This run uses the ASAP7 PDK with modified .lib files. The gates' delay, capacitance and power values were changed, so the results differ from those of the original ASAP7. The other PDK files (.lef, .gds, wire RC) are unchanged.

$ cat config.mk
export PLATFORM = asap7
export DESIGN_NAME = fir_dac_spi_out
export DESIGN_NICKNAME = d
export VERILOG_FILES = /design/src/rtl/fir_dac_spi_out.sv
export SDC_FILE = /design/constraint.sdc
export NUM_CORES = 1
export LEC_CHECK = 0
export BC_NLDM_LIB_FILES = /design/modified/asap7sc7p5t_AO_RVT_FF_nldm_211120.lib /design/modified/asap7sc7p5t_INVBUF_RVT_FF_nldm_220122.lib /design/modified/asap7sc7p5t_OA_RVT_FF_nldm_211120.lib /design/modified/asap7sc7p5t_SIMPLE_RVT_FF_nldm_211120.lib /design/modified/asap7sc7p5t_SEQ_RVT_FF_nldm_220123.lib
export BUFFER_PORTS_ARGS = -buffer_cell BUFx2_ASAP7_75t_R
export CAP_MARGIN = 40
export CORE_MARGIN = 2
export CORE_UTILIZATION = 54
export CORNER = BC
export DETAILED_ROUTE_END_ITERATION = 16
export MAX_ROUTING_LAYER = M5
export PLACE_DENSITY_LB_ADDON = 0.12
export REMOVE_ABC_BUFFERS = 1
export SYNTH_ARGS = -nofsm -noshare
export SYNTH_HDL_FRONTEND = slang
export SYNTH_SLANG_ARGS = --single-unit
$ cat constraint.sdc
# times in ps, capacitances in fF
create_clock -name clk -period 250 [get_ports clk]
set_input_delay 12.5 -clock clk [delete_from_list [all_inputs] [get_ports clk]]
set_output_delay 12.5 -clock clk [all_outputs]
set_load 3 [all_outputs]
$ cat src/rtl/fir_dac_spi_out.sv
`default_nettype none
// +--------------------------------------------------------------------------+
// | Module   : fir_dac_spi_out                                               |
// | Function : saturates FIR output to a DAC code, buffers it in a FIFO and   |
// |            streams it as a mode-0 MSB-first SPI frame.                   |
// | Option   : DAC_OFFSET_BINARY_EN - send offset binary instead of 2's comp. |
// | Revision : 1.0                                                          |
// +--------------------------------------------------------------------------+
module fir_dac_spi_out #(
  parameter int IN_WIDTH   = 39,
  parameter int OUT_WIDTH  = 16,
  parameter int FIFO_DEPTH = 4,
  parameter int CLK_DIV    = 2,
  parameter int CS_GAP     = 2
) (
  input  logic                          clk,
  input  logic                          rst,
  input  logic signed [IN_WIDTH-1:0]    y_in,
  input  logic                          y_valid,
  input  logic                          clr_flags,
  output logic                          dac_sclk,
  output logic                          dac_cs_n,
  output logic                          dac_mosi,
  output logic                          sat_flag,
  output logic                          ovf_flag,
  output logic [$clog2(FIFO_DEPTH):0]   fifo_level
);

  localparam int c_AW    = $clog2(FIFO_DEPTH);
  localparam int c_DIV_W = (CLK_DIV > 1) ? $clog2(CLK_DIV) : 1;
  localparam int c_GAP_W = (CS_GAP > 1) ? $clog2(CS_GAP) : 1;
  localparam int c_BIT_W = $clog2(OUT_WIDTH + 1);

  typedef enum logic [1:0] {
    ST_IDLE  = 2'd0,
    ST_SHIFT = 2'd1,
    ST_GAP   = 2'd2
  } state_t;

  // The sample fits the DAC word only if all bits from the DAC sign bit up agree.
  logic [IN_WIDTH-OUT_WIDTH:0] w_top;
  logic                        w_hi;
  logic                        w_lo;
  logic [OUT_WIDTH-1:0]        w_code;
  logic [OUT_WIDTH-1:0]        w_dac;

  assign w_top = y_in[IN_WIDTH-1:OUT_WIDTH-1];
  assign w_hi  = !y_in[IN_WIDTH-1] && (|w_top);
  assign w_lo  = y_in[IN_WIDTH-1] && !(&w_top);

  always_comb begin
    w_code = y_in[OUT_WIDTH-1:0];
    if (w_hi)
      w_code = {1'b0, {(OUT_WIDTH-1){1'b1}}};
    else if (w_lo)
      w_code = {1'b1, {(OUT_WIDTH-1){1'b0}}};
  end

`ifdef DAC_OFFSET_BINARY_EN
  assign w_dac = {~w_code[OUT_WIDTH-1], w_code[OUT_WIDTH-2:0]};
`else
  assign w_dac = w_code;
`endif

  logic                 r_sv;
  logic [OUT_WIDTH-1:0] r_code;
  logic [OUT_WIDTH-1:0] r_mem [FIFO_DEPTH];
  logic [c_AW-1:0]      r_wr;
  logic [c_AW-1:0]      r_rd;
  logic [c_AW:0]        r_cnt;
  logic                 r_sat;
  logic                 r_ovf;

  state_t               r_state;
  logic [c_DIV_W-1:0]   r_div;
  logic [c_GAP_W-1:0]   r_gap;
  logic [c_BIT_W-1:0]   r_bits;
  logic [OUT_WIDTH-1:0] r_shift;
  logic                 r_sclk;
  logic                 r_cs_n;

  logic w_full;
  logic w_pop;
  logic w_push;

  assign w_full = (r_cnt == (c_AW+1)'(FIFO_DEPTH));
  assign w_pop  = (r_state == ST_IDLE) && (r_cnt != '0);
  assign w_push = r_sv && (!w_full || w_pop);

  always_ff @(posedge clk or posedge rst) begin
    if (rst) begin
      r_sv   <= 1'b0;
      r_code <= '0;
      r_wr   <= '0;
      r_rd   <= '0;
      r_cnt  <= '0;
      r_sat  <= 1'b0;
      r_ovf  <= 1'b0;
    end else begin
      r_sv   <= y_valid;
      r_code <= w_dac;
      if (w_push) r_wr <= r_wr + 1'b1;
      if (w_pop)  r_rd <= r_rd + 1'b1;
      case ({w_push, w_pop})
        2'b10:   r_cnt <= r_cnt + 1'b1;
        2'b01:   r_cnt <= r_cnt - 1'b1;
        default: r_cnt <= r_cnt;
      endcase
      // Set events take priority over a coincident clear.
      if (y_valid && (w_hi || w_lo)) r_sat <= 1'b1;
      else if (clr_flags)            r_sat <= 1'b0;
      if (r_sv && !w_push)           r_ovf <= 1'b1;
      else if (clr_flags)            r_ovf <= 1'b0;
    end
  end

  always_ff @(posedge clk) begin
    if (w_push) r_mem[r_wr] <= r_code;
  end

  always_ff @(posedge clk or posedge rst) begin
    if (rst) begin
      r_state <= ST_IDLE;
      r_div   <= '0;
      r_gap   <= '0;
      r_bits  <= '0;
      r_shift <= '0;
      r_sclk  <= 1'b0;
      r_cs_n  <= 1'b1;
    end else begin
      case (r_state)
        ST_IDLE: begin
          r_sclk <= 1'b0;
          r_cs_n <= 1'b1;
          if (w_pop) begin
            r_shift <= r_mem[r_rd];
            r_cs_n  <= 1'b0;
            r_div   <= '0;
            r_bits  <= '0;
            r_state <= ST_SHIFT;
          end
        end
        ST_SHIFT: begin
          if (r_div == c_DIV_W'(CLK_DIV-1)) begin
            r_div <= '0;
            if (!r_sclk) begin
              r_sclk <= 1'b1;
            end else begin
              // Zero fill leaves mosi low once the last bit has gone out.
              r_sclk  <= 1'b0;
              r_shift <= {r_shift[OUT_WIDTH-2:0], 1'b0};
              r_bits  <= r_bits + 1'b1;
              if (r_bits == c_BIT_W'(OUT_WIDTH-1)) begin
                r_cs_n  <= 1'b1;
                r_gap   <= '0;
                r_state <= ST_GAP;
              end
            end
          end else begin
            r_div <= r_div + 1'b1;
          end
        end
        ST_GAP: begin
          if (r_gap == c_GAP_W'(CS_GAP-1)) r_state <= ST_IDLE;
          else                              r_gap   <= r_gap + 1'b1;
        end
        default: r_state <= ST_IDLE;
      endcase
    end
  end

  assign dac_sclk   = r_sclk;
  assign dac_cs_n   = r_cs_n;
  assign dac_mosi   = r_shift[OUT_WIDTH-1];
  assign sat_flag   = r_sat;
  assign ovf_flag   = r_ovf;
  assign fifo_level = r_cnt;

endmodule
`default_nettype wire

$ cat asap7_excerpts/config.mk
# Some lines of asap7/config.mk
# A value set with ?= is a default, which the design's own settings replace.
export DONT_USE_CELLS          = *x1p*_ASAP7* *xp*_ASAP7*
export DONT_USE_CELLS          += SDF* ICG*
export IO_PLACER_H             ?= M4
export IO_PLACER_V             ?= M5
export MIN_ROUTING_LAYER       ?= M2
export MIN_CLK_ROUTING_LAYER   ?= M4
export MAX_ROUTING_LAYER       ?= M7
$ cat asap7_excerpts/tech.lef
# Some lines of asap7/lef/asap7_tech_1x_201209.lef
LAYER M1
  TYPE ROUTING ;
  DIRECTION VERTICAL ;
  PITCH 0.036 ;
  WIDTH 0.018 ;
END M1
LAYER M2
  TYPE ROUTING ;
  DIRECTION HORIZONTAL ;
  WIDTH 0.018 ;
  PITCH 0.045 0.036 ;
END M2
LAYER M3
  TYPE ROUTING ;
  DIRECTION VERTICAL ;
  PITCH 0.036 ;
  WIDTH 0.018 ;
END M3
LAYER M4
  TYPE ROUTING ;
  DIRECTION HORIZONTAL ;
  PITCH 0.048 ;
  WIDTH 0.024 ;
END M4
LAYER M5
  TYPE ROUTING ;
  DIRECTION VERTICAL ;
  PITCH 0.048 ;
  WIDTH 0.024 ;
END M5
LAYER M6
  TYPE ROUTING ;
  DIRECTION HORIZONTAL ;
  PITCH 0.064 ;
  WIDTH 0.032 ;
END M6
LAYER M7
  TYPE ROUTING ;
  DIRECTION VERTICAL ;
  PITCH 0.064 ;
  WIDTH 0.032 ;
  TYPE ROUTING ;
  DIRECTION VERTICAL ;
END M7
# Some lines of asap7/lef/asap7sc7p5t_28_R_1x_220121a.lef
SITE asap7sc7p5t
  CLASS CORE ;
  SIZE 0.054 BY 0.270 ;
END asap7sc7p5t
$ cat asap7_excerpts/setRC.tcl
# Some lines of asap7/setRC.tcl
# Resistance in kohm and capacitance in fF, per um of wire. Final timing uses extracted values instead.
set_layer_rc -layer M2 -resistance 4.62311E-02 -capacitance 1.84542E-01
set_layer_rc -layer M3 -resistance 3.63251E-02 -capacitance 1.53955E-01
set_layer_rc -layer M4 -resistance 2.03083E-02 -capacitance 1.89434E-01
set_layer_rc -layer M5 -resistance 1.93005E-02 -capacitance 1.71593E-01
set_layer_rc -layer M6 -resistance 1.18619E-02 -capacitance 1.76146E-01
set_layer_rc -layer M7 -resistance 1.25311E-02 -capacitance 1.47030E-01
set_wire_rc -signal -resistance 3.23151E-02 -capacitance 1.73323E-01
set_wire_rc -clock -resistance 5.13971E-02 -capacitance 1.44549E-01
$ cat asap7_excerpts/modified/cells.lib
/* modified .lib: these are not the original PDK's values */
/* Excerpt of the modified library that the flow read. It holds, for a selection of cell families,
   the type with the most total area after synthesis of the first run. It also covers part of the
   worst setup path after layout of the first run. Delay tables are given for some arcs of that
   path, cut to the rows and columns near its slews and loads. The other tables are samples, cut to
   their first index points. All files have the units and conditions of the first. Other cells,
   attributes and tables are omitted. */
/* /design/modified/asap7sc7p5t_AO_RVT_FF_nldm_211120.lib (modified) */
library (asap7sc7p5t_AO_RVT_FF_nldm_211120) {
  delay_model : table_lookup;
  capacitive_load_unit (1,ff);
  leakage_power_unit : "1pW";
  time_unit : "1ps";
  voltage_unit : "1V";
  nom_voltage : 0.77;
  lu_table_template (delay_template_7x7_x1) {
    variable_1 : input_net_transition;
    variable_2 : total_output_net_capacitance;
  }
  power_lut_template (power_template_7x7_x1) {
    variable_1 : input_transition_time;
    variable_2 : total_output_net_capacitance;
  }
  cell (AOI21x1_ASAP7_75t_R) {
    area : 0.11664;
    leakage_power () {
      value : 51.7073;
    }
    pin (Y) {
      direction : output;
      function : "(!A1 * !B) + (!A2 * !B)";
      max_capacitance : 23.04;
      timing () {
        related_pin : "A1";
        timing_sense : negative_unate;
        timing_type : combinational;
        cell_rise (delay_template_7x7_x1) {
          index_1 ("5, 10");
          index_2 ("0.36, 0.72, 1.44");
          values ( \
            "7.51986, 8.82551, 11.3132", \
            "8.70452, 10.156, 12.6868" \
          );
        }
      }
      internal_power () {
        related_pin : "B";
        when : "(!A1 * !A2)";
        rise_power (power_template_7x7_x1) {
          index_1 ("5, 10");
          index_2 ("0.36, 0.72");
          values ( \
            "0.207872, 0.210932", \
            "0.204374, 0.206072" \
          );
        }
      }
    }
    pin (A1) {
      direction : input;
      capacitance : 1.50015;
      rise_capacitance : 1.48017;
      fall_capacitance : 1.50015;
    }
    pin (A2) {
      direction : input;
      capacitance : 1.31862;
      rise_capacitance : 1.3175;
      fall_capacitance : 1.31862;
    }
    pin (B) {
      direction : input;
      capacitance : 1.50236;
      rise_capacitance : 1.50236;
      fall_capacitance : 1.49935;
    }
  }
}
/* /design/modified/asap7sc7p5t_INVBUF_RVT_FF_nldm_220122.lib (modified) */
library (asap7sc7p5t_INVBUF_RVT_FF_nldm_211120) {
  lu_table_template (delay_template_7x7_x1) {
    variable_1 : input_net_transition;
    variable_2 : total_output_net_capacitance;
  }
  cell (BUFx2_ASAP7_75t_R) {
    area : 0.0729;
    leakage_power () {
      value : 73.9318;
    }
    pin (Y) {
      direction : output;
      function : "A";
      max_capacitance : 92.16;
    }
    pin (A) {
      direction : input;
      capacitance : 0.744384;
      rise_capacitance : 0.744384;
      fall_capacitance : 0.743951;
    }
  }
  cell (BUFx3_ASAP7_75t_R) {
    area : 0.08748;
    pin (Y) {
      direction : output;
      function : "A";
      max_capacitance : 92.16;
      timing () {
        related_pin : "A";
        timing_sense : positive_unate;
        timing_type : combinational;
        cell_fall (delay_template_7x7_x1) {
          index_1 ("20, 40, 80, 160");
          index_2 ("2.88, 5.76");
          values ( \
            "25.1346, 28.8266", \
            "31.5432, 35.3989", \
            "40.526, 44.6012", \
            "52.8295, 57.3195" \
          );
        }
      }
    }
    pin (A) {
      direction : input;
      capacitance : 0.894632;
      rise_capacitance : 0.894442;
      fall_capacitance : 0.894632;
    }
  }
  cell (BUFx6f_ASAP7_75t_R) {
    area : 0.1458;
    pin (Y) {
      direction : output;
      function : "A";
      max_capacitance : 184.32;
      timing () {
        related_pin : "A";
        timing_sense : positive_unate;
        timing_type : combinational;
        cell_rise (delay_template_7x7_x1) {
          index_1 ("5, 10, 20");
          index_2 ("2.88, 5.76");
          values ( \
            "15.2043, 17.5145", \
            "17.3471, 19.6456", \
            "20.7949, 23.1201" \
          );
        }
      }
    }
    pin (A) {
      direction : input;
      capacitance : 1.71978;
      rise_capacitance : 1.71978;
      fall_capacitance : 1.71521;
    }
  }
  cell (INVx1_ASAP7_75t_R) {
    area : 0.04374;
    leakage_power () {
      value : 30.0069;
    }
    pin (Y) {
      direction : output;
      function : "!A";
      max_capacitance : 46.08;
    }
    pin (A) {
      direction : input;
      capacitance : 0.868319;
      rise_capacitance : 0.868271;
      fall_capacitance : 0.868319;
    }
  }
  cell (INVx3_ASAP7_75t_R) {
    area : 0.0729;
    pin (Y) {
      direction : output;
      function : "!A";
      max_capacitance : 92.16;
      timing () {
        related_pin : "A";
        timing_sense : negative_unate;
        timing_type : combinational;
        cell_rise (delay_template_7x7_x1) {
          index_1 ("10, 20");
          index_2 ("1.44, 2.88, 5.76, 11.52");
          values ( \
            "7.23622, 9.48952, 13.0389, 19.8504", \
            "9.46182, 12.4066, 17.0626, 24.2848" \
          );
        }
      }
    }
    pin (A) {
      direction : input;
      capacitance : 2.4885;
      rise_capacitance : 2.48751;
      fall_capacitance : 2.4885;
    }
  }
}
/* /design/modified/asap7sc7p5t_OA_RVT_FF_nldm_211120.lib (modified) */
library (asap7sc7p5t_OA_RVT_FF_nldm_211120) {
  lu_table_template (delay_template_7x7_x1) {
    variable_1 : input_net_transition;
    variable_2 : total_output_net_capacitance;
  }
  cell (OA211x2_ASAP7_75t_R) {
    area : 0.11664;
    leakage_power () {
      value : 53.8363;
    }
    pin (Y) {
      direction : output;
      function : "(A1 * B * C) + (A2 * B * C)";
      max_capacitance : 92.16;
      timing () {
        related_pin : "A1";
        timing_sense : positive_unate;
        timing_type : combinational;
        cell_rise (delay_template_7x7_x1) {
          index_1 ("5, 10, 20");
          index_2 ("1.44, 2.88");
          values ( \
            "20.1334, 23.1332", \
            "21.6098, 24.5102", \
            "24.4526, 27.4233" \
          );
        }
      }
    }
    pin (A1) {
      direction : input;
      capacitance : 0.562813;
      rise_capacitance : 0.558105;
      fall_capacitance : 0.562813;
    }
    pin (A2) {
      direction : input;
      capacitance : 0.593236;
      rise_capacitance : 0.59287;
      fall_capacitance : 0.593236;
    }
    pin (B) {
      direction : input;
      capacitance : 0.454498;
      rise_capacitance : 0.454498;
      fall_capacitance : 0.447503;
    }
    pin (C) {
      direction : input;
      capacitance : 0.465151;
      rise_capacitance : 0.465151;
      fall_capacitance : 0.456708;
    }
  }
}
/* /design/modified/asap7sc7p5t_SIMPLE_RVT_FF_nldm_211120.lib (modified) */
library (asap7sc7p5t_SIMPLE_RVT_FF_nldm_250407) {
  lu_table_template (delay_template_7x7) {
    variable_1 : input_net_transition;
    variable_2 : total_output_net_capacitance;
  }
  power_lut_template (power_template_7x7) {
    variable_1 : input_transition_time;
    variable_2 : total_output_net_capacitance;
  }
  cell (AND3x1_ASAP7_75t_R) {
    area : 0.08748;
    cell_leakage_power : 58.0341;
    leakage_power () {
      value : 58.0341;
    }
    pin (Y) {
      direction : output;
      function : "(A * B * C)";
      max_capacitance : 46.08;
      timing () {
        related_pin : "A";
        timing_sense : positive_unate;
        timing_type : combinational;
        cell_rise (delay_template_7x7) {
          index_1 ("5, 10");
          index_2 ("0.72, 1.44");
          values ( \
            "19.0809, 22.1821", \
            "20.6021, 23.686" \
          );
        }
      }
      internal_power () {
        related_pin : "C";
        rise_power (power_template_7x7) {
          index_1 ("5, 10");
          index_2 ("0.72, 1.44");
          values ( \
            "0.206411, 0.212017", \
            "0.200325, 0.20587" \
          );
        }
      }
    }
    pin (A) {
      direction : input;
      capacitance : 0.594523;
      rise_capacitance : 0.593704;
      fall_capacitance : 0.594523;
    }
    pin (B) {
      direction : input;
      capacitance : 0.557327;
      rise_capacitance : 0.557327;
      fall_capacitance : 0.547161;
    }
    pin (C) {
      direction : input;
      capacitance : 0.587329;
      rise_capacitance : 0.587329;
      fall_capacitance : 0.576465;
    }
  }
  cell (NAND2x1_ASAP7_75t_R) {
    area : 0.08748;
    cell_leakage_power : 31.3998;
    leakage_power () {
      value : 31.3998;
    }
    pin (Y) {
      direction : output;
      function : "(!A) + (!B)";
      max_capacitance : 46.08;
      timing () {
        related_pin : "A";
        timing_sense : negative_unate;
        timing_type : combinational;
        cell_rise (delay_template_7x7) {
          index_1 ("5, 10, 20");
          index_2 ("0.72, 1.44");
          values ( \
            "10.9345, 13.7577", \
            "13.2455, 16.0856", \
            "17.335, 20.7142" \
          );
        }
      }
    }
    pin (A) {
      direction : input;
      capacitance : 1.10056;
      rise_capacitance : 1.10056;
      fall_capacitance : 1.06622;
    }
    pin (B) {
      direction : input;
      capacitance : 1.10216;
      rise_capacitance : 1.10052;
      fall_capacitance : 1.10216;
    }
  }
  cell (NOR2x1_ASAP7_75t_R) {
    area : 0.08748;
    cell_leakage_power : 33.0285;
    leakage_power () {
      value : 33.0285;
    }
    pin (Y) {
      direction : output;
      function : "(!A * !B)";
      max_capacitance : 46.08;
      timing () {
        related_pin : "A";
        timing_sense : negative_unate;
        timing_type : combinational;
        cell_rise (delay_template_7x7) {
          index_1 ("5, 10, 20");
          index_2 ("0.72, 1.44, 2.88");
          values ( \
            "5.35426, 6.84497, 9.76061", \
            "6.316, 7.85429, 10.7845", \
            "7.55503, 9.38909, 12.645" \
          );
        }
      }
    }
    pin (A) {
      direction : input;
      capacitance : 1.19838;
      rise_capacitance : 1.15803;
      fall_capacitance : 1.19838;
    }
    pin (B) {
      direction : input;
      capacitance : 1.21461;
      rise_capacitance : 1.21461;
      fall_capacitance : 1.21245;
    }
  }
  cell (OR4x1_ASAP7_75t_R) {
    area : 0.10206;
    cell_leakage_power : 36.1938;
    leakage_power () {
      value : 36.1938;
    }
    pin (Y) {
      direction : output;
      function : "(A) + (B) + (C) + (D)";
      max_capacitance : 46.08;
      timing () {
        related_pin : "A";
        timing_sense : positive_unate;
        timing_type : combinational;
        cell_rise (delay_template_7x7) {
          index_1 ("5, 10");
          index_2 ("0.72, 1.44");
          values ( \
            "9.66634, 11.6622", \
            "11.0475, 13.0457" \
          );
        }
      }
    }
    pin (A) {
      direction : input;
      capacitance : 0.742331;
      rise_capacitance : 0.742331;
      fall_capacitance : 0.740579;
    }
    pin (B) {
      direction : input;
      capacitance : 0.693419;
      rise_capacitance : 0.680423;
      fall_capacitance : 0.693419;
    }
    pin (C) {
      direction : input;
      capacitance : 0.691937;
      rise_capacitance : 0.677623;
      fall_capacitance : 0.691937;
    }
    pin (D) {
      direction : input;
      capacitance : 0.712401;
      rise_capacitance : 0.696837;
      fall_capacitance : 0.712401;
    }
  }
  cell (TIEHIx1_ASAP7_75t_R) {
    area : 0.04374;
    cell_leakage_power : 0.44972;
    leakage_power () {
      value : 0.44972;
    }
    pin (H) {
      direction : output;
      function : "1";
    }
  }
  cell (XNOR2x2_ASAP7_75t_R) {
    area : 0.16038;
    cell_leakage_power : 91.0754;
    leakage_power () {
      value : 91.0754;
    }
    pin (Y) {
      direction : output;
      function : "(A * B) + (!A * !B)";
      max_capacitance : 92.16;
      timing () {
        related_pin : "A";
        timing_sense : non_unate;
        timing_type : combinational;
        cell_rise (delay_template_7x7) {
          index_1 ("5, 10, 20");
          index_2 ("1.44, 2.88");
          values ( \
            "22.3941, 24.8429", \
            "23.642, 26.0966", \
            "25.8259, 28.2774" \
          );
        }
      }
    }
    pin (A) {
      direction : input;
      capacitance : 1.08224;
      rise_capacitance : 1.07583;
      fall_capacitance : 1.08224;
    }
    pin (B) {
      direction : input;
      capacitance : 1.01434;
      rise_capacitance : 1.01434;
      fall_capacitance : 0.918217;
    }
  }
}
/* /design/modified/asap7sc7p5t_SEQ_RVT_FF_nldm_220123.lib (modified) */
library (asap7sc7p5t_SEQ_RVT_FF_nldm_220123) {
  lu_table_template (delay_template_7x7) {
    variable_1 : input_net_transition;
    variable_2 : total_output_net_capacitance;
  }
  power_lut_template (passive_power_template_7x1) {
    variable_1 : input_transition_time;
  }
  cell (DFFASRHQNx1_ASAP7_75t_R) {
    area : 0.37908;
    leakage_power () {
      value : 173.511;
    }
    pin (QN) {
      direction : output;
      function : "IQN";
      max_capacitance : 46.08;
      timing () {
        related_pin : "CLK";
        timing_sense : non_unate;
        timing_type : rising_edge;
        cell_fall (delay_template_7x7) {
          index_1 ("10, 20");
          index_2 ("1.44, 2.88, 5.76");
          values ( \
            "56.6702, 65.1976, 78.1986", \
            "60.4448, 68.9838, 81.9855" \
          );
        }
      }
    }
    pin (CLK) {
      direction : input;
      capacitance : 0.543404;
      rise_capacitance : 0.543404;
      fall_capacitance : 0.543195;
      internal_power () {
        when : "(!D * !RESETN * !SETN * !QN)";
        rise_power (passive_power_template_7x1) {
          index_1 ("5, 10, 20");
          values ( \
            "0.22077, 0.217576, 0.214482" \
          );
        }
      }
    }
    pin (D) {
      direction : input;
      capacitance : 0.673303;
      rise_capacitance : 0.673303;
      fall_capacitance : 0.670152;
    }
    pin (RESETN) {
      direction : input;
      capacitance : 0.867142;
      rise_capacitance : 0.867142;
      fall_capacitance : 0.864327;
    }
    pin (SETN) {
      direction : input;
      capacitance : 1.25762;
      rise_capacitance : 1.25508;
      fall_capacitance : 1.25762;
    }
    ff (IQN,IQNN) {
      clear : "!SETN";
      clocked_on : "CLK";
      next_state : "!D";
      preset : "!RESETN";
    }
  }
}
The following results are with the modified .lib, not the original.
After elaboration in Yosys (flattened, before gate mapping)
Memories as Yosys holds them, arrays and structs flattened.
Index checks and enable logic that the tools add are counted.
- $add $sub $neg: 7
- equal/unequal tests: 11
- muxes and demuxes: 38
- reduce and logical (&&, ||, !) cells: 27
- operators by type and width (operator ; count):
    2-to-1 mux 16 bit ; 5
    case mux 16 bit (2 select lines) ; 1
    AND reduction 24 bit ; 1
    OR reduction 24 bit ; 1
    2-to-1 mux 1 bit ; 17
    2-to-1 mux 5 bit ; 3
    AND reduction 4 bit ; 3
    2-to-1 mux 2 bit ; 5
    != test 2 bit, second input constant ; 5
    case mux 5 bit (2 select lines) ; 1
    nonzero test 2 bit ; 5
    case mux 1 bit (2 select lines) ; 4
    logical AND 1 bit ; 6
    case mux 2 bit (3 select lines) ; 1
    case mux 3 bit (2 select lines) ; 1
    adder 5 x 1 -> 5 bit, second input constant ; 1
    equality test 5 x 4 -> 1 bit, second input constant ; 1
    AND reduction 5 bit ; 1
    adder 2 x 1 -> 2 bit, second input constant ; 2
    equality test 2 x 1 -> 1 bit, second input constant ; 2
    equality test 2 bit, second input constant ; 2
    zero test 1 bit ; 4
    AND reduction 2 bit ; 2
    adder 3 x 1 -> 3 bit, second input constant ; 1
    other kinds (6) ; 8
- register bits after elaboration: 53
- RAM bits: 64
- input bits: 43
- output and inout bits: 8
- logic and storage cells: 98
- memories kept: 1
- memory list (name ; depth ; bits a word ; read ports ; clocked after memory_dff ; wr ports ; line ; source):
    r_mem ; 4 ; 16 ; 1 ; 0 ; 1 ; 67 ; logic [OUT_WIDTH-1:0] r_mem [FIFO_DEPTH];

Depth between registers and ports, before layout
Gate-level depths: netlist of the first run.
- word-level depth: 7
- depth in mapped cells: 7
- gate-level depth less buffers: 4

Worst setup path before layout of the first run
Ideal clock, no wire load.
- path type: flip-flop to flip-flop
- start point: register r_cnt[0], in the netlist fifo_level[0]
- end point: memory r_mem[3][15]
- setup time: 17.1 ps
- data arrival time: 253.7 ps
- data required time: 232.9 ps
- path slack: -20.8 ps
- cell stages (with the launch flop): 7
- buffers on the path: 2
- period minus slack after synthesis: 270.8 ps
- cell sequence: DFFASRHQNx1 NAND2x2 OA31x2 BUFx12f BUFx6f AND3x2 AOI21x1
- word-level cells in the longest chain between the ends: 6
- elaborated cells between the ends (all ways): 8
- those cells by class: eq/ne: 1; mux: 2; reduce/logical: 5
- ends and longest elaborated chain (item ; line ; source):
    start, declared ; 70 ; logic [c_AW:0] r_cnt;
    start signal, assigned ; 105 ; 2'b10: r_cnt <= r_cnt + 1'b1;
    start signal, assigned ; 106 ; 2'b01: r_cnt <= r_cnt - 1'b1;
    start signal, assigned ; 107 ; default: r_cnt <= r_cnt;
    equality test 3 bit or nonzero test 3 bit (tied branches) ; 86, 87 ;
    zero test 1 bit or logical AND 1 bit (tied branches) ; 88, 87 ;
    logical OR 1 bit * ; 88 ; assign w_push = r_sv && (!w_full || w_pop);
    logical AND 1 bit * ; 88 ;
    2-to-1 mux 1 bit * ; 118 ; if (w_push) r_mem[r_wr] <= r_code;
    2-to-1 mux 1 bit (implied by the code) * ; 118 ;
    end, declared ; 67 ;
Mark *: on every way between the ends. The rest lies on a longest branch, timed or not.

Worst setup path in the final report of the first run
- start point: register r_cnt[2], in the netlist fifo_level[2]
- end point: output port fifo_level[2]
- RTL lines (item ; line ; source):
    end, declared ; 26 ; output logic [$clog2(FIFO_DEPTH):0] fifo_level
No word-level cell between the ends.

Cells and area after synthesis of the first run, for the excerpt's cell types
- instances and area (cell ; count ; total area (um2)):
    DFFASRHQNx1 ; 53 ; 20.091
    AOI21x1 ; 66 ; 7.698
    AND3x1 ; 51 ; 4.461
    OA211x2 ; 34 ; 3.966
    INVx1 ; 70 ; 3.062
    NAND2x1 ; 32 ; 2.799
    OR4x1 ; 22 ; 2.245
    BUFx2 ; 28 ; 2.041
    BUFx6f ; 7 ; 1.021
    XNOR2x2 ; 4 ; 0.642
    NOR2x1 ; 5 ; 0.437
    BUFx3 ; 4 ; 0.350
    TIEHIx1 ; 1 ; 0.044
    types not in the excerpt (24) ; 216 ; 35.109
    total ; 593 ; 83.966

Cell delays on the worst setup path of the routed design of the first run
Extracted parasitics: loads include the wires, and delays are computed at the effective capacitance, not at the whole load.
- path type: flip-flop to output port
- launch clock arrival: 95.2 ps
- arc by arc (cell ; timing arc ; edge in and out ; wire delay to the input (ps) ; slew at the input (ps) ; load capacitance (fF) ; arc delay (ps)):
    DFFASRHQNx1 ; CLK -> QN ; rise -> fall ; 0.0 ; 17.1 ; 4.69 ; 75.6
    BUFx3 ; A -> Y ; fall -> fall ; 0.9 ; 51.3 ; 3.48 ; 34.8
    INVx3 ; A -> Y ; fall -> rise ; 0.2 ; 14.6 ; 3.30 ; 11.3
    BUFx6f ; A -> Y ; rise -> rise ; 0.3 ; 14.0 ; 3.24 ; 18.9
- data arrival time: 237.7 ps
- data required time: 237.5 ps
- path slack: -0.2 ps

The following results are with the modified .lib, not the original.
==> results of run 1 <==
==> Yosys cell counts (2+ instances only) <==
| library cell | n |
|---|---|
| AOI21x1 | 66 |
| OR2x2 | 7 |
| AO22x1 | 15 |
| BUFx6f | 7 |
| DFFASRHQNx1 | 53 |
| NAND2x2 | 5 |
| AND2x2 | 9 |
| INVx1 | 70 |
| NAND2x1 | 32 |
| AND4x2 | 2 |
| OR5x1 | 2 |
| AO21x1 | 15 |
| OA21x2 | 16 |
| OAI21x1 | 4 |
| AND3x1 | 51 |
| AND4x1 | 6 |
| OA211x2 | 34 |
| AND3x2 | 21 |
| BUFx2 | 28 |
| AO32x1 | 16 |
| BUFx3 | 4 |
| OR4x1 | 22 |
| DFFHQNx1 | 64 |
| OR3x1 | 22 |
| NOR2x1 | 5 |
| AND5x1 | 3 |
| XNOR2x2 | 4 |
==> report_power, final <==
| part | internal [W] | total [W] | switching (W) |
|---|---|---|---|
| registers | 0.000754 | 0.00102 | 0.000265 |
| logic | 0.000566 | 0.00138 | 0.000815 |
| clock network | 0.000341 | 0.000679 | 0.000337 |
==> routing by layer <==
metal / GRT usage [%] / vias to the layer above / part of all wire (%)
M7: - / - / 0
M6: - / 0 / 0
M5: 2.09 / 0 / 1.9
M4: 3.32 / 39 / 10
M3: 17.2 / 339 / 51
M2: 17.1 / 3507 / 37
M1: - / 2485 / -
==> flip-flops by register name, indices dropped and copies added (netlist names), 2 cells and up <==
signal	flops
r_rd	2
r_code	16
r_state	2
r_shift	16
r_wr	2
fifo_level	3
r_bits	5
r_mem	64
==> worst max-delay path, delay by kind of cell, from the launching register on <==
kind | cells | cell delay [ps]
flops | 1 | 76
buf+inv | 3 | 65
==> final timing paths <==
path	startpoint	slack, ps	cells after the start	endpoint
setup / recovery	fifo_level[2]$_DFFE_PP0P_	-0.2	3	fifo_level[2]
hold / removal	y_in[2]	4	6	r_code[2]$_DFF_PP0_
setup reg to reg	fifo_level[1]$_DFFE_PP0P_	3	5	r_shift[13]$_DFFE_PP0P_
hold reg to reg	r_gap$_DFFE_PP0P_	51	1	r_gap$_DFFE_PP0P_
max in group asynchronous	rst	179	6	dac_cs_n$_DFFE_PP1P_
min in group asynchronous	rst	6	6	r_code[15]$_DFF_PP0_
==> metrics by stage <==
step	total power (W)	instance area [µm²]	cells	TNS (ps)	hold slack, ps
4_1_cts	0.00305	104	902	-118	1.31
6_report	0.00308	105	908	-0.225	4.47
5_1_grt	0.00319	105	908	-30.8	1.06
2_1_floorplan	0.00208	82.6	605	-9848	-0.962
3_5_place_dp	0.00232	92.3	779	-4.59	17.2
3_3_place_gp	0.00230	92.3	779	0	17.2
==> kinds of logic (layout without fill, tap and decap cells) <==
kind of cell	after synthesis	count (layout)	share of synthesized area (%)
AND/OR/NAND/NOR	189	189	21.3
flip-flops	117	117	46.2
AO/OA/AOI/OAI	171	173	23.7
XOR/XNOR	4	4	0.764
other	1	53	0.0521
buffers and inverters	111	282	8.09
==> repair_timing <==
item                                   4_1_cts  5_1_grt
endpoints found under the hold margin       72        0
setup endpoints to repair                   21       78
gates cloned                                 1        3
resized for setup                            7       11
hold buffers                                85        0
setup buffers                                5        3
pin swaps                                    2        1
==> cell type report <==
class                           instances  area, µm²  share of cell area [%]
Clock buffer                           24       4.40                    4.18
Inverter                               71       3.21                    3.05
Clock inverter                          8      0.583                   0.554
Tap cell                               90       2.62                    2.49
Timing Repair Buffer                  179       14.5                    13.7
Tie cell                               53       2.32                    2.20
Sequential cell                       117       38.8                    36.8
Multi-Input combinational cell        366       38.9                    36.9
==> summary.txt, run 1 <==
STA
  • # setup viols final: 1
  • Actual slew at the worst max-slew pin: 95.6 ps
  • RSZ-0062 raised after global routing: true
  • Worst setup margin: -0.225 ps
  • Peak Freq: 4.00 GHz
  • Final Skew: 6.41 ps
  • Final Cycle Share: 100%
  • Hold Fails Final Rpt: 0
  • Tmin final: 250 ps
  • Slew Limit Fails: 0
  • Slew headroom: 70.1%

Placed design
  • Routability Congestion: 0.619
  • Hpwl dp: 1.17 mm
  • Pre-CTS setup slack: -2.67 ps
  • Port bufs: 50

Detailed routing
  • M3 routed WL: 923 µm
  • Initial DRC Count: 153
  • DR WL M4: 180 µm
  • DRC violations left: 0
  • Drt pass-1 iters: 4
  • Wirelength, routed: 1.80 mm
  • Via density: 7.02
  • Number of nets still failing antenna checks after routing: 0
  • Drt wl/cell: 1.98 µm
  • Vias: 6,370
  • M2 WL: 661 µm

Synth
  • Post-synth ARST share: 45.3%
  • Syn Inst Count: 593
  • Synth area leaders: DFFASRHQNx1 (24%), DFFHQNx1 (22%), AOI21x1 (9.2%), AND3x1 (5.3%), OA211x2 (4.7%)
  • Netlist cell types: 37
  • Average size of a mapped cell: 0.142 µm²
  • Top_reg_cell synth: DFFHQNx1
  • Post-synthesis sequential area ratio: 46.2%
  • Yosys top cell by area: DFFASRHQNx1
  • Syn. warnings: 1
  • Area of the mapped netlist: 84.0 µm²
  • Yosys top cell area share: 23.9%
  • Yosys reg bits: 117

Critical path
  • Crit path cell chain: BUFx3, INVx3, BUFx6f
  • Kind of critical path: flop to output port
  • CP Data Arrival Time: 238 ps
  • Crit. End Element: output port
  • Max FO, Critical Path: 5
  • CP peak stage delay: 76 ps
  • Critical-path top delay cell: DFFASRHQNx1
  • CP startpoint kind: flop
  • Worst Path Required: 238 ps

CTS
  • CTS buffer count: 17
  • CTS root buf: BUFx4
  • Clk Latency, worst-skew pair: 96 ps
  • Reg clk slew, reported paths: 17 ps
  • CTS tree: done
  • Clock sink count: 117
  • H-tree Lvls: 4
  • Clk buf depth: 2

Floorplanning
  • Die ar.: 271 µm²
  • Die height: 16.5 µm
  • Rows: 45
  • Core Area: 150 µm²
  • I/O pin count: 51
  • Starting Density: 55.9%
  • Die width: 16.5 µm

Layout
  • Area Growth Syn to Fin: 25.3%
  • Ant. Diodes: 0
  • Most frequent cells in the layout: BUFx2 (135), INVx1 (66), AOI21x1 (66)
  • Share of layout cells above drive strength 1: 39.0%
  • Post-Route Utilization: 70.0%
  • Commonest non-fill, non-tap cell in the layout: BUFx2
  • Nets: 848
  • Filler cells: 740

Outcome
  • Status: finished with violations
  • Failing checks: setup timing

Global routing
  • First-pass GRT wire length: 2.86 mm
  • GRT Residual Overflow: 0
  • GRT Resource Usage Total: 10.7%
  • Largest net degree at the start of global routing: 33
  • Vias in the first global route: 5,960

Hold path
  • Hold crit path type: input pin to flop

Pwr
  • Leakage: 44.9 nW
  • PwrDens: 29,200 nW/µm²
  • Max rail drop VDD: 0.00715 V

Job
  • Max-cap violation count: 0
(Power assumes the default switching activity.)
==> run 2, diff against run 1 <==
- BUFFER_PORTS_ARGS: -buffer_cell BUFx2_ASAP7_75t_R -> -buffer_cell BUFx3_ASAP7_75t_R
The following results are with the modified .lib, not the original.
==> run 2 against run 1 <==
Net effect: critical path depth up 2; the flow now finishes without violations; sequential power about the same; flip-flop and latch count unchanged; first-iteration DRC count up 4.6%; worst setup slack better by 0.92 ps; utilization up 1.2 points.
==> summary.txt, run 2 (synthesis gave the netlist of run 1 again) <==
Global routing
  • First-pass GRT wire length: 2.91 mm
  • Vias in the first global route: 6,040
  • GRT Residual Overflow: 0
  • GRT Resource Usage Total: 10.8%
  • Largest net degree at the start of global routing: 39

Critical path
  • Flop-to-flop setup slack: 0.7 ps
  • Kind of critical path: flop to flop
  • Family with the most delay on the worst path: flip-flops
  • CP peak stage delay: 72 ps
  • Crit path launch: fifo_level[2]$_DFFE_PP0P_
  • Buffers and inverters on the worst path: 2
  • CP startpoint kind: flop
  • Max FO, Critical Path: 8
  • Worst r2r src: fifo_level[2]$_DFFE_PP0P_
  • Crit. End Element: flop
  • Critical-path top delay cell: DFFASRHQNx1
  • Crit path depth: 5
  • Crit path cell chain: BUFx3, OA31x2, NAND2x2, BUFx6f, AOI21x1
  • CP Data Arrival Time: 326 ps
  • Worst reg2reg path endpoint: r_mem[1][14]$_DFFE_PP_
  • Worst r2r path cells: 5
  • Worst Path Required: 327 ps
  • Critical Path End: r_mem[1][14]$_DFFE_PP_

Layout
  • Most frequent cells in the layout: BUFx2 (91), BUFx3 (84), INVx1 (66), AOI21x1 (66), DFFHQNx1 (64)
  • Footprint of the multi-input gates: 38.9 µm²
  • Largest register FFs: 64
  • Flip-flop and latch area: 38.8 µm²
  • Area Growth Syn to Fin: 27.4%
  • Biggest register: r_mem
  • Nets: 854
  • Share of layout cells above drive strength 1: 39.4%
  • Ant. Diodes: 0
  • Top flop regs: r_mem x64, r_code x16, r_shift x16
  • Filler cells: 733
  • Commonest non-fill, non-tap cell in the layout: BUFx2

Placed design
  • Hpwl dp: 1.22 mm
  • Port bufs: 50
  • Pre-CTS setup slack: -2.32 ps
  • Routability Congestion: 0.629

CTS
  • CTS tree: done
  • Reg clk slew, reported paths: 15 ps
  • CTS buffer count: 17
  • Clk Latency, worst-skew pair: 94 ps
  • Clock sink count: 117
  • Clk buf depth: 2
  • CTS root buf: BUFx4
  • H-tree Lvls: 4

STA
  • Hold Fails Final Rpt: 0
  • Tmin final: 249 ps
  • Peak Freq: 4.01 GHz
  • Actual slew at the worst max-slew pin: 91.2 ps
  • Final Skew: 5.76 ps
  • Slew headroom: 71.5%
  • # setup viols final: 0
  • Final Cycle Share: 99.7%
  • Hold_ws: 2.65 ps
  • RSZ-0062 raised after global routing: true
  • Slew Limit Fails: 0
  • Worst setup margin: 0.700 ps

Detailed routing
  • DRC violations left: 0
  • Drt wl/cell: 1.99 µm
  • Initial DRC Count: 160
  • DR WL M4: 164 µm
  • Via density: 7.02
  • Vias: 6,420
  • M3 routed WL: 955 µm
  • Wirelength, routed: 1.82 mm
  • Drt pass-1 iters: 4
  • M2 WL: 671 µm
  • Number of nets still failing antenna checks after routing: 0

Job
  • Max-cap violation count: 0

Outcome
  • Status: complete, no violations

Floorplanning
  • Core Area: 150 µm²
  • Die height: 16.5 µm
  • Die width: 16.5 µm
  • Starting Density: 55.9%
  • I/O pin count: 51
  • Die ar.: 271 µm²
  • Rows: 45

Pwr
  • Max rail drop VDD: 0.00818 V
  • PwrDens: 29,200 nW/µm²
  • Leakage: 46.9 nW

Hold path
  • Hold crit path type: input pin to asynchronous set/reset pin
run 2: cell types whose count changed in the layout (fill, tap and decap cells not counted), moves of 2 or more:
cell and change:
BUFx12 -2, BUFx2 -44, BUFx3 +50, BUFx8 +6, INVx2 -2, INVx3 -3
run 2: metal layers:
metal,global-route usage (%),part of all wire [%]
M7,-,0
M6,-,0
M5,1.61,1.5
M4,3.16,9.0
M3,17.9,53
M2,17.3,37
run 2: through the flow:
step | instance area [µm²] | setup TNS [ps] | utilization, % | total power [W] | cells
3_5_place_dp | 93.4 | -5.15 | 62.2 | 0.00235 | 781
2_1_floorplan | 82.6 | -9848 | - | 0.00208 | 605
4_1_cts | 106 | -42.9 | 70.3 | 0.00308 | 905
6_report | 107 | 0 | 71.2 | 0.00312 | 914
5_1_grt | 107 | -22.7 | 71.2 | 0.00324 | 914
3_3_place_gp | 93.4 | 0 | 62.2 | 0.00232 | 781
run 2: cell type report:
cell class,instances,area share [%]
Tie cell,53,2.17
Tap cell,90,2.45
Clock buffer,30,4.80
Inverter,71,3.01
Multi-Input combinational cell,366,36.4
Timing Repair Buffer,185,14.9
Sequential cell,117,36.2
Clock inverter,2,0.136
run 2: repair_timing:
item	4_1_cts	5_1_grt
endpoints found under the setup margin	21	74
pin swaps	3	2
resized for setup	2	11
gates cloned	2	1
hold buffers	85	0
hold endpoints to repair	72	0
setup buffers	5	8
run 2: where the power goes:
| part | internal [W] | leakage [nW] | switching, W |
|---|---|---|---|
| sequential | 0.000754 | 13.8 | 0.000264 |
| clock | 0.000372 | 4.04 | 0.000316 |
| combinational | 0.000590 | 29.1 | 0.000828 |
run 2: worst min-delay path by stage:
stage                  start              endpoint  slack, ps
floorplan           y_in[38]  r_code[15]$_DFF_PP0_         -1
global placement     y_valid        r_sv$_DFF_PP0_         15
detailed placement   y_valid        r_sv$_DFF_PP0_         15
CTS                  y_valid        r_sv$_DFF_PP0_          2
global route             rst        r_sv$_DFF_PP0_          3
finish                   rst        r_sv$_DFF_PP0_          3
run 2: worst register-to-register path, stage delays in order, from the launching register on:
cell,delay [ps]
DFFASRHQNx1,72
BUFx3,32
OA31x2,46
NAND2x2,31
BUFx6f,34
AOI21x1,17
==> run 3, diff against run 2 <==
- BUFFER_PORTS_ARGS: -buffer_cell BUFx3_ASAP7_75t_R -> -buffer_cell BUFx2_ASAP7_75t_R
- SETUP_SLACK_MARGIN: unset -> 2.0
The following results are with the modified .lib, not the original.
==> run 3 against run 2 <==
Net effect: the run now ends with setup timing unresolved; total power fell by 1.2%; worst hold slack improved by 1.3 ps; sequential power barely moved; final cell count fell by 0.55%; clock power fell by 1%; via count fell by 0.78%; register-to-register slack barely moved; design area fell by 1.4%; sequential share of layout area rose by 0.51 points; worst setup slack got worse by 1.0 ps; critical path type is now flop to output port; critical endpoint is now fifo_level[2]; largest power group unchanged; highest routed layer unchanged.
==> summary.txt, run 3 (synthesis gave the netlist of run 1 again) <==
Placed design
  • Hpwl dp: 1.17 mm
  • Port bufs: 50
  • Routability Congestion: 0.619
  • Post-DP Area: 92.3 µm²
  • Pre-CTS setup slack: -2.67 ps
  • Dpl cells: 779

STA
  • Final Cycle Share: 100%
  • Hold Fails Final Rpt: 0
  • RSZ-0062 raised after global routing: true
  • Slew Limit Fails: 0
  • Hold_ws: 3.95 ps
  • Tmin final: 250 ps
  • Final Skew: 6.71 ps
  • Peak Freq: 3.99 GHz
  • Worst setup margin: -0.337 ps
  • # setup viols final: 1
  • Actual slew at the worst max-slew pin: 93.3 ps
  • Slew headroom: 70.9%

Detailed routing
  • Initial DRC Count: 169
  • DR WL M4: 187 µm
  • M3 routed WL: 928 µm
  • Drt pass-1 iters: 4
  • M2 WL: 660 µm
  • Drt wl/cell: 1.99 µm
  • Via density: 7.01
  • Vias: 6,370
  • Wirelength, routed: 1.81 mm
  • DRC violations left: 0
  • Number of nets still failing antenna checks after routing: 0

Layout
  • Filler cells: 742
  • Most frequent cells in the layout: BUFx2 (135), INVx1 (66), AOI21x1 (66)
  • Biggest register: r_mem
  • Post-route cell area: 105 µm²
  • Commonest non-fill, non-tap cell in the layout: BUFx2
  • Ant. Diodes: 0
  • Share of layout cells above drive strength 1: 39.1%
  • Largest register FFs: 64
  • Footprint of the multi-input gates: 39.1 µm²
  • Area Growth Syn to Fin: 25.6%
  • Flip-flop and latch area: 38.8 µm²
  • Final std cells w/o fill: 909
  • Nets: 849
  • Top flop regs: r_mem x64, r_code x16, r_shift x16

Global routing
  • Gr busiest metal: M3
  • Routing usage on M3: 17.2%
  • M2 usage: 17.1%
  • First-pass GRT wire length: 2.86 mm
  • M4 Use GR: 3.32%
  • Vias in the first global route: 5,959
  • GRT Resource Usage Total: 10.7%
  • GRT Residual Overflow: 0
  • Largest net degree at the start of global routing: 33

Floorplanning
  • I/O pin count: 51
  • Core Area: 150 µm²
  • Die height: 16.5 µm
  • Starting Density: 55.9%
  • Rows: 45
  • Die ar.: 271 µm²
  • Die width: 16.5 µm

Critical path
  • Worst r2r path cells: 5
  • Max FO, Critical Path: 5
  • Crit path launch: fifo_level[2]$_DFFE_PP0P_
  • Worst Path Required: 238 ps
  • CP startpoint kind: flop
  • Critical Path End: fifo_level[2]
  • Crit. End Element: output port
  • CP Data Arrival Time: 238 ps
  • Kind of critical path: flop to output port
  • Worst r2r src: fifo_level[1]$_DFFE_PP0P_
  • Worst reg2reg path endpoint: r_shift[13]$_DFFE_PP0P_
  • Flop-to-flop setup slack: 2 ps

Outcome
  • Status: finished with violations
  • Failing checks: setup timing

Pwr
  • Sw Ratio: 46.1%
  • Leakage: 45.0 nW
  • Net Switching: 0.00142 W
  • Max rail drop VDD: 0.00714 V
  • Pint: 0.00166 W
  • Reg power frac: 33.0%
  • PwrDens: 29,300 nW/µm²
  • Clock Power Share: 22.0%
  • Comb pwr share: 45.0%

Job
  • Max-cap violation count: 0

Hold path
  • Hold crit path type: input pin to flop

CTS
  • H-tree Lvls: 4
  • CTS tree: done
  • Clock sink count: 117
  • Clk Latency, worst-skew pair: 96 ps
  • Clk buf depth: 2
  • CTS root buf: BUFx4
  • Reg clk slew, reported paths: 17 ps
  • CTS buffer count: 17
run 3: cell count changes in the layout (fill, tap and decap cells not counted):
cell     before  now
BUFx12f       1    0
BUFx12        0    2
INVx4         0    1
BUFx6f       13   12
AO211x2       2    3
BUFx3        84   34
BUFx2        91  135
INVx3         5    9
BUFx8         8    2
INVx2         2    3
run 3: area by class of cell:
| cell class | instances | share of cell area [%] |
|---|---|---|
| inverters | 71 | 3.05 |
| repair buffers | 179 | 13.7 |
| clock buffers | 24 | 4.17 |
| multi-input cells | 367 | 37.1 |
| tie cells | 53 | 2.20 |
| well taps | 90 | 2.49 |
| clock inverters | 8 | 0.553 |
| flip-flops and latches | 117 | 36.7 |
run 3: stage by stage:
stage / TNS, ps / util [%] / total power, W
2_1_floorplan: -9848 / - / 0.00208
3_3_place_gp: 0 / 61.5 / 0.00230
3_5_place_dp: -4.59 / 61.5 / 0.00232
4_1_cts: -118 / 69.4 / 0.00305
5_1_grt: -30.3 / 70.2 / 0.00320
6_report: -0.337 / 70.2 / 0.00309
run 3: worst max-delay path: stages, from the launching register on:
cell	delay, ps
DFFASRHQNx1	76
BUFx3	35
INVx3	11
BUFx6f	19
run 3: what timing repair did:
item	4_1_cts	5_1_grt
gates resized for setup	7	12
gates cloned	1	4
pin swaps	2	1
endpoints found under the hold margin	72	0
setup buffers	5	3
setup endpoints to repair	21	82
hold buffers	85	0
run 3: layer usage:
metal	vias to the layer above	part of all wire (%)
M5	0	2.0
M4	45	10
M1	2490	-
M2	3481	36
M7	-	0
M6	0	0
M3	354	51
run 3: worst min-delay path by stage:
stage | end | start | slack, ps | cells after the start
floorplan | r_code[15]$_DFF_PP0_ | y_in[38] | -1 | 0
global placement | r_sv$_DFF_PP0_ | y_valid | 17 | 1
detailed placement | r_sv$_DFF_PP0_ | y_valid | 17 | 1
CTS | r_code[2]$_DFF_PP0_ | y_in[2] | 1 | 6
global route | r_sv$_DFF_PP0_ | y_valid | 1 | 6
finish | r_code[2]$_DFF_PP0_ | y_in[2] | 4 | 6
run 3: power by group through the flow:
stage	Sequential [W]	Combinational, W	Clock (W)
after floorplan	0.00110	0.000979	0
after global placement	0.00103	0.00127	0
after detailed placement	0.00104	0.00129	0
after CTS	0.00102	0.00135	0.000685
after global routing	0.00104	0.00146	0.000709
final	0.00102	0.00139	0.000680
